File: config.mk
export PLATFORM = asap7
export DESIGN_NAME = gpu_instruction_scheduler
export DESIGN_NICKNAME = d
export VERILOG_FILES = /design/src/rtl/gpu_sched_pkg.sv /design/src/rtl/gpu_instruction_scheduler_fifo.sv /design/src/rtl/gpu_instruction_scheduler.sv
export SDC_FILE = /design/constraint.sdc
export NUM_CORES = 1
export LEC_CHECK = 0
export ABC_CLOCK_PERIOD_IN_PS = 860
export BUFFER_PORTS_ARGS = -buffer_cell BUFx2_ASAP7_75t_R
export CORE_AREA = 2 2 21.3 29.1
export CORNER = BC
export DETAILED_ROUTE_END_ITERATION = 10
export DIE_AREA = 0 0 23.3 31.1
export GPL_ROUTABILITY_DRIVEN = 0
export PLACE_DENSITY = 0.75
export RECOVER_POWER = 25
export SYNTH_ARGS = -nofsm -noshare
export SYNTH_HDL_FRONTEND = slang
export SYNTH_HIERARCHICAL = 1
export SYNTH_MINIMUM_KEEP_SIZE = 0
export SYNTH_SLANG_ARGS = --single-unit
File: constraint.sdc
# times in ps, capacitances in fF
create_clock -name clk -period 860 [get_ports clk]
set_input_delay 86 -clock clk [delete_from_list [all_inputs] [get_ports clk]]
set_output_delay 86 -clock clk [all_outputs]
set_load 10 [all_outputs]
File: src/rtl/gpu_sched_pkg.sv
// rtl/gpu_sched_pkg.sv - shared opcodes, instruction entry layout and scheduler states
package gpu_sched_pkg;

  localparam int unsigned INSTR_X_BITS = 10;
  localparam int unsigned INSTR_Y_BITS = 9;
  localparam int unsigned INSTR_C_BITS = 8;

  localparam logic [3:0] OP_RESET     = 4'b0000;
  localparam logic [3:0] OP_SET_XY1   = 4'b0001;
  localparam logic [3:0] OP_SET_XY2   = 4'b0010;
  localparam logic [3:0] OP_SET_RAD   = 4'b0011;
  localparam logic [3:0] OP_DRAW_LINE = 4'b0100;
  localparam logic [3:0] OP_DRAW_RECT = 4'b0101;

  typedef enum logic {LINE = 1'b0, RECT = 1'b1} instr_type_t;

  typedef struct packed {
    logic [INSTR_X_BITS-1:0] x1;
    logic [INSTR_Y_BITS-1:0] y1;
    logic [INSTR_X_BITS-1:0] x2;
    logic [INSTR_Y_BITS-1:0] y2;
    logic [INSTR_X_BITS-1:0] rad;
    logic [INSTR_C_BITS-1:0] r;
    logic [INSTR_C_BITS-1:0] g;
    logic [INSTR_C_BITS-1:0] b;
  } instr_data_t;

  typedef struct packed {
    instr_type_t kind;
    instr_data_t data;
  } instr_t;

  typedef enum logic [1:0] {IDLE = 2'd0, ISSUE = 2'd1, WAIT = 2'd2} sched_state_t;

endpackage

File: src/rtl/gpu_instruction_scheduler_fifo.sv
// rtl/gpu_instruction_scheduler_fifo.sv - synchronous instruction FIFO with flush
module gpu_instr_fifo
  import gpu_sched_pkg::*;
#(
  parameter int unsigned DEPTH = 4
) (
  input  logic                     clk,
  input  logic                     rst,
  input  logic                     flush_i,
  input  logic                     push_i,
  input  logic                     pop_i,
  input  instr_t                   push_data_i,
  output instr_t                   pop_data_o,
  output logic                     full_o,
  output logic [$clog2(DEPTH):0]   count_o
);

  localparam int unsigned PTR_BITS = $clog2(DEPTH);

  instr_t              mem_q [DEPTH];
  logic [PTR_BITS-1:0] wr_ptr_q, wr_ptr_d;
  logic [PTR_BITS-1:0] rd_ptr_q, rd_ptr_d;
  logic [PTR_BITS:0]   count_q, count_d;
  logic                empty;
  logic                do_push;
  logic                do_pop;

  assign empty      = (count_q == '0);
  assign full_o     = (count_q == (PTR_BITS+1)'(DEPTH));
  assign count_o    = count_q;
  assign pop_data_o = mem_q[rd_ptr_q];

  // A pop frees a slot in the same edge, so a full FIFO still accepts a push then.
  always_comb begin
    do_pop   = pop_i && !empty;
    do_push  = push_i && (!full_o || do_pop);
    wr_ptr_d = wr_ptr_q;
    rd_ptr_d = rd_ptr_q;
    count_d  = count_q;
    if (flush_i) begin
      wr_ptr_d = '0;
      rd_ptr_d = '0;
      count_d  = '0;
    end else begin
      if (do_push) wr_ptr_d = wr_ptr_q + 1'b1;
      if (do_pop)  rd_ptr_d = rd_ptr_q + 1'b1;
      if (do_push && !do_pop)      count_d = count_q + 1'b1;
      else if (do_pop && !do_push) count_d = count_q - 1'b1;
    end
  end

  always_ff @(posedge clk or posedge rst) begin
    if (rst) begin
      wr_ptr_q <= '0;
      rd_ptr_q <= '0;
      count_q  <= '0;
    end else begin
      wr_ptr_q <= wr_ptr_d;
      rd_ptr_q <= rd_ptr_d;
      count_q  <= count_d;
    end
  end

  always_ff @(posedge clk) begin
    if (do_push && !flush_i) mem_q[wr_ptr_q] <= push_data_i;
  end

endmodule

File: src/rtl/gpu_instruction_scheduler.sv
// rtl/gpu_instruction_scheduler.sv - shadow parameter registers, draw queue and engine dispatch
module gpu_instruction_scheduler
  import gpu_sched_pkg::*;
#(
  parameter int unsigned WIDTH_BITS   = INSTR_X_BITS,
  parameter int unsigned HEIGHT_BITS  = INSTR_Y_BITS,
  parameter int unsigned CHANNEL_BITS = INSTR_C_BITS,
  parameter int unsigned FIFO_DEPTH   = 4
) (
  input  logic                    clk,
  input  logic                    rst,
  input  logic                    command_i,
  input  logic [3:0]              opcode_i,
  input  logic [WIDTH_BITS-1:0]   x1_i,
  input  logic [WIDTH_BITS-1:0]   x2_i,
  input  logic [HEIGHT_BITS-1:0]  y1_i,
  input  logic [HEIGHT_BITS-1:0]  y2_i,
  input  logic [WIDTH_BITS-1:0]   rad_i,
  input  logic [CHANNEL_BITS-1:0] r_i,
  input  logic [CHANNEL_BITS-1:0] g_i,
  input  logic [CHANNEL_BITS-1:0] b_i,
  input  logic                    write_enable_i,
  input  logic                    push_instruction_i,
  input  logic                    engine_done_i,
  output logic                    line_start_o,
  output logic                    rect_start_o,
  output logic [WIDTH_BITS-1:0]   x1_o,
  output logic [WIDTH_BITS-1:0]   x2_o,
  output logic [HEIGHT_BITS-1:0]  y1_o,
  output logic [HEIGHT_BITS-1:0]  y2_o,
  output logic [WIDTH_BITS-1:0]   rad_o,
  output logic [CHANNEL_BITS-1:0] r_o,
  output logic [CHANNEL_BITS-1:0] g_o,
  output logic [CHANNEL_BITS-1:0] b_o,
  output logic                    engine_abort_o,
  output logic                    fifo_full_o,
  output logic                    overflow_o,
  output logic                    busy_o
);

  sched_state_t          state_q, state_d;
  instr_data_t           out_q, out_d;
  logic                  line_start_q, line_start_d;
  logic                  rect_start_q, rect_start_d;
  logic                  abort_q, abort_d;
  logic                  overflow_q, overflow_d;
  logic [WIDTH_BITS-1:0] sx1_q, sx1_d, sx2_q, sx2_d, srad_q, srad_d;
  logic [HEIGHT_BITS-1:0] sy1_q, sy1_d, sy2_q, sy2_d;

  logic                      soft_reset, push_req, pop_req, fifo_empty, fifo_full;
  logic [$clog2(FIFO_DEPTH):0] fifo_count;
  instr_t                    fifo_wdata, fifo_head;

  assign soft_reset = command_i && (opcode_i == OP_RESET);
  assign push_req   = command_i && push_instruction_i &&
                      ((opcode_i == OP_DRAW_LINE) || (opcode_i == OP_DRAW_RECT));
  assign fifo_empty = (fifo_count == '0);
  assign pop_req    = (state_q == IDLE) && !fifo_empty && !soft_reset;

  // The snapshot takes the shadow values held before this edge.
  always_comb begin
    fifo_wdata.kind     = (opcode_i == OP_DRAW_RECT) ? RECT : LINE;
    fifo_wdata.data.x1  = sx1_q;
    fifo_wdata.data.y1  = sy1_q;
    fifo_wdata.data.x2  = sx2_q;
    fifo_wdata.data.y2  = sy2_q;
    fifo_wdata.data.rad = srad_q;
    fifo_wdata.data.r   = r_i;
    fifo_wdata.data.g   = g_i;
    fifo_wdata.data.b   = b_i;
  end

  gpu_instr_fifo #(.DEPTH(FIFO_DEPTH)) u_fifo (
    .clk         (clk),
    .rst         (rst),
    .flush_i     (soft_reset),
    .push_i      (push_req),
    .pop_i       (pop_req),
    .push_data_i (fifo_wdata),
    .pop_data_o  (fifo_head),
    .full_o      (fifo_full),
    .count_o     (fifo_count)
  );

  always_comb begin
    sx1_d  = sx1_q;
    sy1_d  = sy1_q;
    sx2_d  = sx2_q;
    sy2_d  = sy2_q;
    srad_d = srad_q;
    if (soft_reset) begin
      sx1_d  = '0;
      sy1_d  = '0;
      sx2_d  = '0;
      sy2_d  = '0;
      srad_d = '0;
    end else if (command_i && write_enable_i) begin
      case (opcode_i)
        OP_SET_XY1: begin sx1_d = x1_i; sy1_d = y1_i; end
        OP_SET_XY2: begin sx2_d = x2_i; sy2_d = y2_i; end
        OP_SET_RAD: srad_d = rad_i;
        default: ;
      endcase
    end
  end

  always_comb begin
    state_d      = state_q;
    out_d        = out_q;
    line_start_d = 1'b0;
    rect_start_d = 1'b0;
    abort_d      = 1'b0;
    overflow_d   = overflow_q;
    if (soft_reset) begin
      state_d    = IDLE;
      abort_d    = 1'b1;
      overflow_d = 1'b0;
    end else begin
      if (push_req && fifo_full && !pop_req) overflow_d = 1'b1;
      case (state_q)
        IDLE: if (pop_req) begin
          out_d        = fifo_head.data;
          line_start_d = (fifo_head.kind == LINE);
          rect_start_d = (fifo_head.kind == RECT);
          state_d      = ISSUE;
        end
        ISSUE:   state_d = WAIT;
        WAIT:    if (engine_done_i) state_d = IDLE;
        default: state_d = IDLE;
      endcase
    end
  end

  always_ff @(posedge clk or posedge rst) begin
    if (rst) begin
      state_q      <= IDLE;
      out_q        <= '0;
      line_start_q <= 1'b0;
      rect_start_q <= 1'b0;
      abort_q      <= 1'b0;
      overflow_q   <= 1'b0;
      sx1_q        <= '0;
      sy1_q        <= '0;
      sx2_q        <= '0;
      sy2_q        <= '0;
      srad_q       <= '0;
    end else begin
      state_q      <= state_d;
      out_q        <= out_d;
      line_start_q <= line_start_d;
      rect_start_q <= rect_start_d;
      abort_q      <= abort_d;
      overflow_q   <= overflow_d;
      sx1_q        <= sx1_d;
      sy1_q        <= sy1_d;
      sx2_q        <= sx2_d;
      sy2_q        <= sy2_d;
      srad_q       <= srad_d;
    end
  end

  assign line_start_o   = line_start_q;
  assign rect_start_o   = rect_start_q;
  assign x1_o           = out_q.x1;
  assign y1_o           = out_q.y1;
  assign x2_o           = out_q.x2;
  assign y2_o           = out_q.y2;
  assign rad_o          = out_q.rad;
  assign r_o            = out_q.r;
  assign g_o            = out_q.g;
  assign b_o            = out_q.b;
  assign engine_abort_o = abort_q;
  assign fifo_full_o    = fifo_full;
  assign overflow_o     = overflow_q;
  assign busy_o         = (state_q != IDLE) || !fifo_empty;

endmodule

==> flow_summary.json, run 1 <==
{
  "p_total_mw": 3.47,
  "wl_um": 6150,
  "placed_cells": 2510,
  "grt_first_pass_wirelength_um": 9340,
  "fin_crit_sh_pct": 68.8,
  "max_freq_mhz": 1690,
  "fin_crit_ps": 592,
  "ys_async_sr_fraction_pct": 31.3,
  "yosys_warnings": 33,
  "slew_headroom_pct": -30.5,
  "num_vias": 19000,
  "clkTransAtPathRegs_ps": 23,
  "drt_iter0_markers": 425,
  "stdcell_count": 2547,
  "cts_setup_buffers": 0,
  "area_growth_pct": 6.31,
  "setup_tns_ps": 0,
  "route.detailed.drc": 0,
  "synth_flop_cell": "DFFHQNx1",
  "grt_max_degree": 116,
  "yosys-top-cells-area": "DFFHQNx1 (30%), DFFASRHQNx1 (18%), AO21x1 (13%)",
  "synth_area_per_cell_um2": 0.129,
  "layout-drive-gt1-share_pct": 20.9,
  "antenna_cells": 0,
  "path_cells": "INVx1, OR3x1, AND3x2, BUFx3, NAND2x2, INVx1, OR2x6, OA211x2, NAND2x2, AO21x2",
  "cts_tree": "done",
  "synth_area_um2": 281,
  "arrival_ps": 652,
  "path_class": "flip-flop to flip-flop",
  "post_cts_resized": 0,
  "layout.nets": 2418,
  "final_cell_area_um2": 299,
  "tightest_slew_ps": 418,
  "syn_inst": 2179,
  "clockBufferDepth": 3,
  "place_area_um2": 291,
  "critPathSlowestCell": "NAND2x2",
  "run_status": "finished, violations left",
  "hold_class": "input pin to flip-flop",
  "yosys.area.top_type": "DFFHQNx1",
  "synth.most_common_cell": "AO21x1",
  "timing.hold.ws_ps": 23.2,
  "initial_core_util_pct": 54.7,
  "ctsHoldBuffers": 0,
  "required_ps": 920,
  "die_h_um": 31.1,
  "cts.sinks": 425,
  "postLayoutCoreUtil_pct": 58.1,
  "maxCapViolations": 1,
  "die_w_um": 23.3,
  "fp.dieArea_um2": 725,
  "dp_hpwl_um": 3650,
  "max_stage_delay_ps": 153,
  "leakagePower_nw": 165,
  "clock_latency_ps": 72,
  "power-per-cell-area_nw_per_um2": 11600,
  "num_io_pins": 160,
  "overflow": 0,
  "ys_seq_area_share_pct": 48.2,
  "yosysUniqueCellTypes": 35,
  "yosysTopAreaCellShare_pct": 30.3,
  "worst_slack_ps": 268,
  "violations": "max-capacitance violations, max-slew violations",
  "firstDrtPassIters": 4,
  "setup_viol": 0,
  "end_kind": "flip-flop",
  "grt_use_total_pct": 9.83,
  "synth_top_cells_by_count": "AO21x1 (423), INVx1 (363), DFFHQNx1 (292)",
  "fp-row-count": 99,
  "wl_per_cell_um": 2.41,
  "cts_inserted_buffers": 21,
  "rsz0062_at_grt": "no",
  "cp_max_fo": 75,
  "drtAntennaViolNets": 0,
  "first_global_vias": 17500,
  "cts_max_level": 1,
  "place_ws_ps": 273,
  "routed_via_density": 7.45,
  "finalHoldViolations": 0,
  "drv_slew": 124,
  "coreArea_um2": 514,
  "synth_seq_cells": 425,
  "fin_skew_ps": 8.80,
  "numPortBuffers": 159,
  "crit_path_start_kind": "flip-flop",
  "cts-root-buf": "BUFx8",
  "vdd_drop_max_mv": 5.27
}
## path summary, 6_finish.rpt
check | from | to | slack (ps) | cells past startpoint
worst max-delay path | u_fifo/count_o[0]$_DFFE_PP0P_ | u_fifo/mem_q[1][33]$_DFFE_PP_ | 268 | 10
max in group asynchronous | rst | rad_o[1]$_DFFE_PP0P_ | 612 | 3
min in group asynchronous | rst | u_fifo/wr_ptr_q[1]$_DFFE_PP0P_ | 31 | 2
worst max register to register | u_fifo/count_o[0]$_DFFE_PP0P_ | u_fifo/mem_q[1][33]$_DFFE_PP_ | 268 | 10
worst min register to register | u_fifo/mem_q[0][25]$_DFFE_PP_ | u_fifo/mem_q[0][25]$_DFFE_PP_ | 45 | 2
worst min-delay path | x2_i[0] | sx2_q[0]$_DFFE_PP0P_ | 23 | 2
## where the power goes
part           leakage [nW]  switching [mW]  internal, mW
combinational          96.5           0.934         0.707
clock                  7.92           0.258         0.249
sequential             61.0           0.135          1.19
total                   165            1.33          2.15
## cells by family (layout without fill, tap and decap cells)
group / count (synthesis) / count (layout) / share of synthesized area, %
AOI/OAI and AO/OA: 721 / 721 / 24.9
other: 2 / 133 / 0.0311
DFF: 425 / 425 / 48.2
and+or+nand+nor: 495 / 495 / 15.6
adders and majority gates: 1 / 1 / 0.0726
xor gates and xnor gates: 3 / 3 / 0.171
buffers and inverters: 532 / 571 / 10.9
## worst max-delay path: cells and delay by family, from the launching register on
family / cells / cell delay, ps
flip-flops: 1 / 61
buffers and inverters: 3 / 89
AO/OA/AOI/OAI: 2 / 133
AND/OR/NAND/NOR: 5 / 253
## flip-flops by register name (all words and copies together) (netlist names), 10 cells and up
register and cells:
u_fifo/mem_q 292, rad_o 10, srad_q 10, sx1_q 10, sx2_q 10, x1_o 10
x2_o 10
## cell type report
type / count / area [um^2]
sequential: 425 / 136
timing repair buffer: 169 / 12.6
inverter: 365 / 16.1
clock inverter: 8 / 0.744
multi-input combinational: 1220 / 115
tap: 198 / 5.77
clock buffer: 29 / 7.49
tie: 133 / 5.82
fill: 2731 / 215
## per-layer routing
layer,share of wire (%),GRT usage [%],up-vias,wire (um)
M3,51,21.5,1101,3160
M5,3.9,2.49,0,240
M7,0,0,-,0
M2,36,21.6,10400,2200
M6,0,0,0,0
M1,-,-,7298,-
M4,8.8,1.92,152,542
## cells in the final DEF (no fill, tap or decap), types with 2 or more instances in the layout
cell	synthesis	final
AND2x2	5	5
BUFx3	23	7
NOR2x2	1	2
AO22x2	10	10
BUFx6f	29	2
OAI21x1	6	6
XNOR2x2	2	2
NOR3x1	2	2
OA21x2	149	149
NOR2x1	152	151
AND5x1	2	2
TIEHIx1	2	133
AND3x2	0	2
BUFx8	0	7
DFFASRHQNx1	133	133
NAND2x1	75	75
AO22x1	28	28
AND4x1	2	2
OR3x1	81	80
AO21x2	25	25
NAND2x2	4	4
AND3x1	169	167
OA211x2	77	77
BUFx2	113	162
INVx3	1	6
INVx1	363	361
AO21x1	423	423
INVx4	1	4
DFFHQNx1	292	292
BUFx16f	0	18
Note: power is estimated with default switching activity, not from simulation.
==> run 2, diff against run 1 <==
--- a/config.mk
+++ b/config.mk
@@ -5,14 +5,15 @@
 export SDC_FILE = /design/constraint.sdc
 export NUM_CORES = 1
 export LEC_CHECK = 0
-export ABC_CLOCK_PERIOD_IN_PS = 860
+export ABC_AREA = 1
+export ABC_CLOCK_PERIOD_IN_PS = 540
 export BUFFER_PORTS_ARGS = -buffer_cell BUFx2_ASAP7_75t_R
-export CORE_AREA = 2 2 21.3 29.1
+export CORE_AREA = 2 2 22.5 30.8
 export CORNER = BC
 export DETAILED_ROUTE_END_ITERATION = 10
-export DIE_AREA = 0 0 23.3 31.1
+export DIE_AREA = 0 0 24.5 32.8
 export GPL_ROUTABILITY_DRIVEN = 0
-export PLACE_DENSITY = 0.75
+export PLACE_DENSITY = 0.78
 export RECOVER_POWER = 25
 export SYNTH_ARGS = -nofsm -noshare
 export SYNTH_HDL_FRONTEND = slang
==> constraint.sdc (replaced) <==
# times in ps, capacitances in fF
create_clock -name clk -period 540 [get_ports clk]
set_input_delay 54 -clock clk [delete_from_list [all_inputs] [get_ports clk]]
set_output_delay 54 -clock clk [all_outputs]
set_load 10 [all_outputs]
==> run 2 against run 1 <==
The flow still finishes with violations (max-capacitance violations, max-slew violations). Clock-buffer cell count rose by 1. Sequential share of layout area fell by 5.8 points. Total power rose by 67%. Clock skew fell by 1.6 ps.
==> flow_summary.json, run 2 <==
{
  "cts-root-buf": "BUFx8",
  "yosysTopAreaCellShare_pct": 26.7,
  "clockBufferDepth": 3,
  "synth_top_cells_by_count": "INVx1 (416), AO21x1 (293), DFFHQNx1 (292)",
  "fp.dieArea_um2": 804,
  "regMostFlops": "u_fifo/mem_q",
  "violations": "max-capacitance violations, max-slew violations",
  "initial_core_util_pct": 54.5,
  "power-per-cell-area_nw_per_um2": 16900,
  "yosys_warnings": 33,
  "stdcell_count": 2874,
  "die_h_um": 32.8,
  "crit_family": "buffers and inverters",
  "grt_max_degree": 149,
  "num_vias": 20200,
  "ys_async_sr_fraction_pct": 31.3,
  "vdd_drop_max_mv": 7.22,
  "synth_flop_cell": "DFFHQNx1",
  "path_class": "flip-flop to flip-flop",
  "tightest_slew_ps": 412,
  "run_status": "finished, violations left",
  "ys_seq_area_share_pct": 42.6,
  "yosys-top-cells-area": "DFFHQNx1 (27%), DFFASRHQNx1 (16%), AOI21x1 (8.6%)",
  "fin_crit_sh_pct": 67.3,
  "overflow": 0,
  "antenna_cells": 0,
  "yosysUniqueCellTypes": 27,
  "coreArea_um2": 584,
  "path_cells": "INVx1, INVx1, AOI21x1, NAND2x2, BUFx6f, BUFx6f, NAND2x1, OAI21x1",
  "p_switching_mw": 2.46,
  "p_total_mw": 5.78,
  "leakagePower_nw": 177,
  "ff2ff_path_depth": 8,
  "layout_commonest_cell": "INVx1",
  "p_sw_share_pct": 42.6,
  "cts_inserted_buffers": 21,
  "area_growth_pct": 7.65,
  "slew_headroom_pct": -28.8,
  "startpoint": "u_fifo/count_o[0]$_DFFE_PP0P_",
  "drtAntennaViolNets": 0,
  "required_ps": 599,
  "final_cell_mix": "INVx1 (414), AO21x1 (293), DFFHQNx1 (292), NAND2x1 (245), AOI21x1 (234)",
  "firstDrtPassIters": 4,
  "end_kind": "flip-flop",
  "route.detailed.drc": 0,
  "drv_slew": 53,
  "cts_max_level": 1,
  "synth_area_per_cell_um2": 0.130,
  "numPortBuffers": 159,
  "r2r_slack_ps": 176,
  "largest_reg_flops": 292,
  "max_stage_delay_ps": 60,
  "setup_tns_ps": 0,
  "fin_crit_ps": 364,
  "combPwrFrac_pct": 49.8,
  "synth_area_um2": 318,
  "cts_tree": "done",
  "syn_inst": 2447,
  "wl_um": 6130,
  "maxCapViolations": 1,
  "drt_iter0_markers": 400,
  "synth.most_common_cell": "INVx1",
  "yosys.area.top_type": "DFFHQNx1",
  "routed_via_density": 7.02,
  "clkTransAtPathRegs_ps": 20,
  "reg2reg_to": "y1_o[5]$_DFFE_PP0P_",
  "wl_per_cell_um": 2.13,
  "internal-power_mw": 3.32,
  "max_freq_mhz": 2750,
  "cts.sinks": 425,
  "placed_cells": 2804,
  "fp-row-count": 106,
  "grt_use_total_pct": 9.09,
  "pwr-share-clk_pct": 13.5,
  "critPathSlowestCell": "DFFASRHQNx1",
  "dp_hpwl_um": 4090,
  "cp.buffers_inverters": 4,
  "r2r-start": "u_fifo/count_o[0]$_DFFE_PP0P_",
  "crit_path_start_kind": "flip-flop",
  "pwr-share-seq_pct": 36.7,
  "die_w_um": 24.5,
  "rsz0062_at_grt": "no",
  "layout.nets": 2731,
  "setup_viol": 0,
  "hold_class": "input pin to flip-flop",
  "synth_seq_cells": 425,
  "grt_first_pass_wirelength_um": 9790,
  "endpoint": "y1_o[5]$_DFFE_PP0P_",
  "clock_latency_ps": 70,
  "layout-drive-gt1-share_pct": 13.3,
  "cp_max_fo": 81,
  "path_depth": 8,
  "finalHoldViolations": 0,
  "arrival_ps": 422,
  "first_global_vias": 19600,
  "num_io_pins": 160,
  "fin_skew_ps": 7.18
}
==> run 2: how the worst min path moves through the flow <==
stage	startpoint	to	slack, ps	cells after the start
6_report	b_i[3]	u_fifo/mem_q[1][3]$_DFFE_PP_	0.4	3
5_1_grt	g_i[4]	u_fifo/mem_q[1][12]$_DFFE_PP_	0.02	3
4_1_cts	g_i[1]	u_fifo/mem_q[1][9]$_DFFE_PP_	0.01	3
3_5_place_dp	u_fifo/mem_q[1][2]$_DFFE_PP_	u_fifo/mem_q[1][2]$_DFFE_PP_	35	1
3_3_place_gp	u_fifo/mem_q[1][1]$_DFFE_PP_	u_fifo/mem_q[1][1]$_DFFE_PP_	35	1
2_1_floorplan	u_fifo/mem_q[1][0]$_DFFE_PP_	u_fifo/mem_q[1][0]$_DFFE_PP_	34	1
==> run 2: per-stage QoR <==
stage	worst slack (ps)	hold WS [ps]	utilization (%)	instance area, um^2
floorplan	210	34.3	-	324
global placement	130	35.1	56.8	332
detailed placement	124	35.5	56.9	333
CTS	187	0.0116	58.7	343
global route	167	0.0150	58.7	343
finish	176	0.419	58.7	343
==> run 2: area by class of cell <==
cell class,count,area [um^2]
clock buffer,30,7.25
sequential,425,136
timing repair buffer,225,18.9
clock inverter,7,0.744
fill,3042,241
tap,212,6.18
tie,133,5.82
inverter,418,18.4
multi-input combinational,1424,150
==> run 2: what timing repair did <==
action                    4_1_cts  5_1_grt
hold endpoints to repair       43        3
setup buffers                   0        0
hold buffers                   30        3
gates resized for setup         0        0
==> run 2: power by group through the flow <==
stage	Combinational [mW]	Clock, mW	Sequential, mW
2_1_floorplan	2.53	0	2.13
3_3_place_gp	2.83	0	2.15
3_5_place_dp	2.87	0	2.16
4_1_cts	2.88	0.789	2.12
5_1_grt	3.00	0.817	2.14
6_report	2.88	0.783	2.12
==> run 2: tightest hold or removal path, delay by kind of cell <==
family,cells,cell delay (ps)
buffers and inverters,1,15
AO/OA/AOI/OAI,1,6
AND/OR/NAND/NOR,1,9
==> run 2: layer usage <==
layer | up-vias | routed length [um] | global-route usage (%)
M7 | - | 0 | 0
M6 | 0 | 0 | 0
M5 | 0 | 208 | 2.04
M4 | 138 | 450 | 1.69
M3 | 863 | 3270 | 20.4
M2 | 11200 | 2200 | 19.7
M1 | 7979 | - | -
==> run 2: kinds of logic (layout without fill, tap and decap cells) <==
family,after synthesis,in the layout,synth area share (%)
AO/OA/AOI/OAI,749,749,24.4
AND/OR/NAND/NOR,672,672,22.4
buffers and inverters,596,680,10.4
flip-flops,425,425,42.6
other,2,133,0.0275
XOR/XNOR,2,2,0.101
adder cells (fa/ha/maj),1,1,0.0641
==> run 3, diff against run 2 <==
--- a/config.mk
+++ b/config.mk
@@ -6,7 +6,7 @@
 export NUM_CORES = 1
 export LEC_CHECK = 0
 export ABC_AREA = 1
-export ABC_CLOCK_PERIOD_IN_PS = 540
+export ABC_CLOCK_PERIOD_IN_PS = 320
 export BUFFER_PORTS_ARGS = -buffer_cell BUFx2_ASAP7_75t_R
 export CORE_AREA = 2 2 22.5 30.8
 export CORNER = BC
==> constraint.sdc (replaced) <==
# times in ps, capacitances in fF
create_clock -name clk -period 320 [get_ports clk]
set_input_delay 32 -clock clk [delete_from_list [all_inputs] [get_ports clk]]
set_output_delay 32 -clock clk [all_outputs]
set_load 10 [all_outputs]
==> run 3 against run 2 <==
Utilization increased by 2.3 points. Clock power up 83%. The flow finishes with violations (negative hold slack, max-capacitance violations, max-slew violations, negative setup slack). Global-route usage increased by 0.15 points. Register-to-register slack worse by 200 ps. Critical path type unchanged. Clock skew hardly changed.
==> flow_summary.json, run 3 (same netlist as run 2, synthesis figures left out) <==
{
  "num_vias": 20800,
  "initial_core_util_pct": 54.5,
  "layout-drive-gt1-share_pct": 18.3,
  "run_status": "finished, violations left",
  "rsz0062_at_grt": "no",
  "drv_slew": 57,
  "hold_class": "input pin to asynchronous set/reset pin",
  "place_area_um2": 334,
  "cp.buffers_inverters": 5,
  "grt_use_total_pct": 9.24,
  "combPwrFrac_pct": 49.4,
  "die_w_um": 24.5,
  "slew_headroom_pct": -29.6,
  "route.detailed.drc": 0,
  "fillers": 2990,
  "finalHoldViolations": 1,
  "antenna_cells": 0,
  "tightest_slew_ps": 415,
  "die_h_um": 32.8,
  "crit_path_start_kind": "flip-flop",
  "r2r_slack_ps": -19,
  "arrival_ps": 398,
  "setup_tns_ps": -324,
  "layout_commonest_cell": "INVx1",
  "grt_first_pass_wirelength_um": 9970,
  "drtAntennaViolNets": 0,
  "path_class": "flip-flop to flip-flop",
  "power-per-cell-area_nw_per_um2": 27700,
  "timing.hold.ws_ps": -0.234,
  "cts_tree": "done",
  "p_total_mw": 9.86,
  "fin_crit_ps": 339,
  "drt_iter0_markers": 344,
  "largest_reg_flops": 292,
  "maxCapViolations": 1,
  "pwr-share-seq_pct": 36.1,
  "firstDrtPassIters": 4,
  "layout.nets": 2892,
  "overflow": 0,
  "max_stage_delay_ps": 55,
  "pwr-share-clk_pct": 14.5,
  "vdd_drop_max_mv": 14.5,
  "required_ps": 379,
  "critPathSlowestCell": "DFFASRHQNx1",
  "fin_crit_sh_pct": 106,
  "setup_viol": 36,
  "grt_max_degree": 149,
  "clockBufferDepth": 3,
  "regMostFlops": "u_fifo/mem_q",
  "routed_via_density": 6.86,
  "internal-power_mw": 5.67,
  "first_global_vias": 20100,
  "cp_max_fo": 56,
  "dp_hpwl_um": 4230,
  "postLayoutCoreUtil_pct": 61.0,
  "area_growth_pct": 11.8,
  "cts-root-buf": "BUFx8",
  "fin_skew_ps": 7.22,
  "path_cells": "INVx1, NOR2x1, AOI21x1, NAND2x2, INVx1, INVx1, AOI21x1, BUFx6f, NAND2x2, BUFx6f, NAND2x1, OA21x2",
  "fp-row-count": 106,
  "violations": "negative hold slack, max-capacitance violations, max-slew violations, negative setup slack",
  "wl_per_cell_um": 2.06,
  "crit_top_cell": "INVx1",
  "fp.dieArea_um2": 804,
  "cts_max_level": 1,
  "clkTransAtPathRegs_ps": 16,
  "coreArea_um2": 584,
  "worst_slack_ps": -19.3,
  "p_sw_share_pct": 42.5,
  "max_freq_mhz": 2950,
  "p_switching_mw": 4.19,
  "cts.sinks": 425,
  "num_io_pins": 160,
  "leakagePower_nw": 186,
  "numPortBuffers": 159,
  "final_cell_mix": "INVx1 (412), BUFx2 (338), AO21x1 (293), DFFHQNx1 (292), NAND2x1 (243)",
  "final-seq-area_um2": 136,
  "cts_inserted_buffers": 21,
  "end_kind": "flip-flop",
  "crit_family": "buffers and inverters",
  "multiInputGateArea_um2": 150,
  "wl_um": 6260,
  "clock_latency_ps": 70,
  "final_cell_area_um2": 356
}
## run 3: cell count changes in the layout (fill, tap and decap cells not counted), moves of 4 or more
cell / previous run / this run
BUFx12: 1 / 5
BUFx6f: 15 / 22
BUFx3: 11 / 25
BUFx2: 200 / 338
## run 3: through the flow
step / worst slack (ps) / cells
final: -19.3 / 3035
after global routing: 0.0384 / 3035
after CTS: 0.115 / 3032
after detailed placement: 4.53 / 2826
after global placement: 11.9 / 2826
after floorplan: 1.09 / 2578
## run 3: path summary, 6_finish.rpt
check,startpoint,end,cells after the start
max,u_fifo/count_o[1]$_DFFE_PP0P_,u_fifo/mem_q[0][2]$_DFFE_PP_,12
min,rst,u_fifo/count_o[1]$_DFFE_PP0P_,4
max reg2reg,u_fifo/count_o[1]$_DFFE_PP0P_,u_fifo/mem_q[0][2]$_DFFE_PP_,12
min reg2reg,u_fifo/mem_q[1][56]$_DFFE_PP_,u_fifo/mem_q[1][56]$_DFFE_PP_,1
max in group asynchronous,rst,sx2_q[1]$_DFFE_PP0P_,5
min in group clk,opcode_i[2],rect_start_o$_DFF_PP0_,4
## run 3: layout make-up
class | count | area share, %
Clock buffer | 32 | 2.29
Clock inverter | 5 | 0.270
Inverter | 418 | 5.17
Multi-Input combinational cell | 1424 | 42.2
Sequential cell | 425 | 38.1
Tap cell | 212 | 1.74
Tie cell | 133 | 1.63
Timing Repair Buffer | 386 | 8.68
## run 3: worst min-delay path: cells and delay by family
kind | cells | cell delay, ps
buffers and inverters | 4 | 59
## run 3: repair_timing
item / 4_1_cts / 5_1_grt
endpoints found under the hold margin: 170 / 0
setup buffers: 0 / 3
gates resized for setup: 2 / 1
endpoints found under the setup margin: 4 / 145
pin swaps: 0 / 2
hold buffers: 169 / 0
## run 3: power by group through the flow
stage	Combinational, mW	Clock (mW)	Sequential (mW)
6_report	4.87	1.43	3.56
4_1_cts	4.87	1.44	3.56
5_1_grt	5.08	1.49	3.59
3_3_place_gp	4.76	0	3.62
3_5_place_dp	4.80	0	3.63
2_1_floorplan	4.28	0	3.59
## run 3: metal layers
layer	wire (um)	vias to the layer above	share of wire (%)	GRT usage (%)
M1	-	8301	-	-
M4	414	151	6.6	1.37
M6	0	0	0	0
M2	2260	11500	36	20.2
M5	207	2	3.3	2.01
M7	0	-	0	0
M3	3380	843	54	20.8
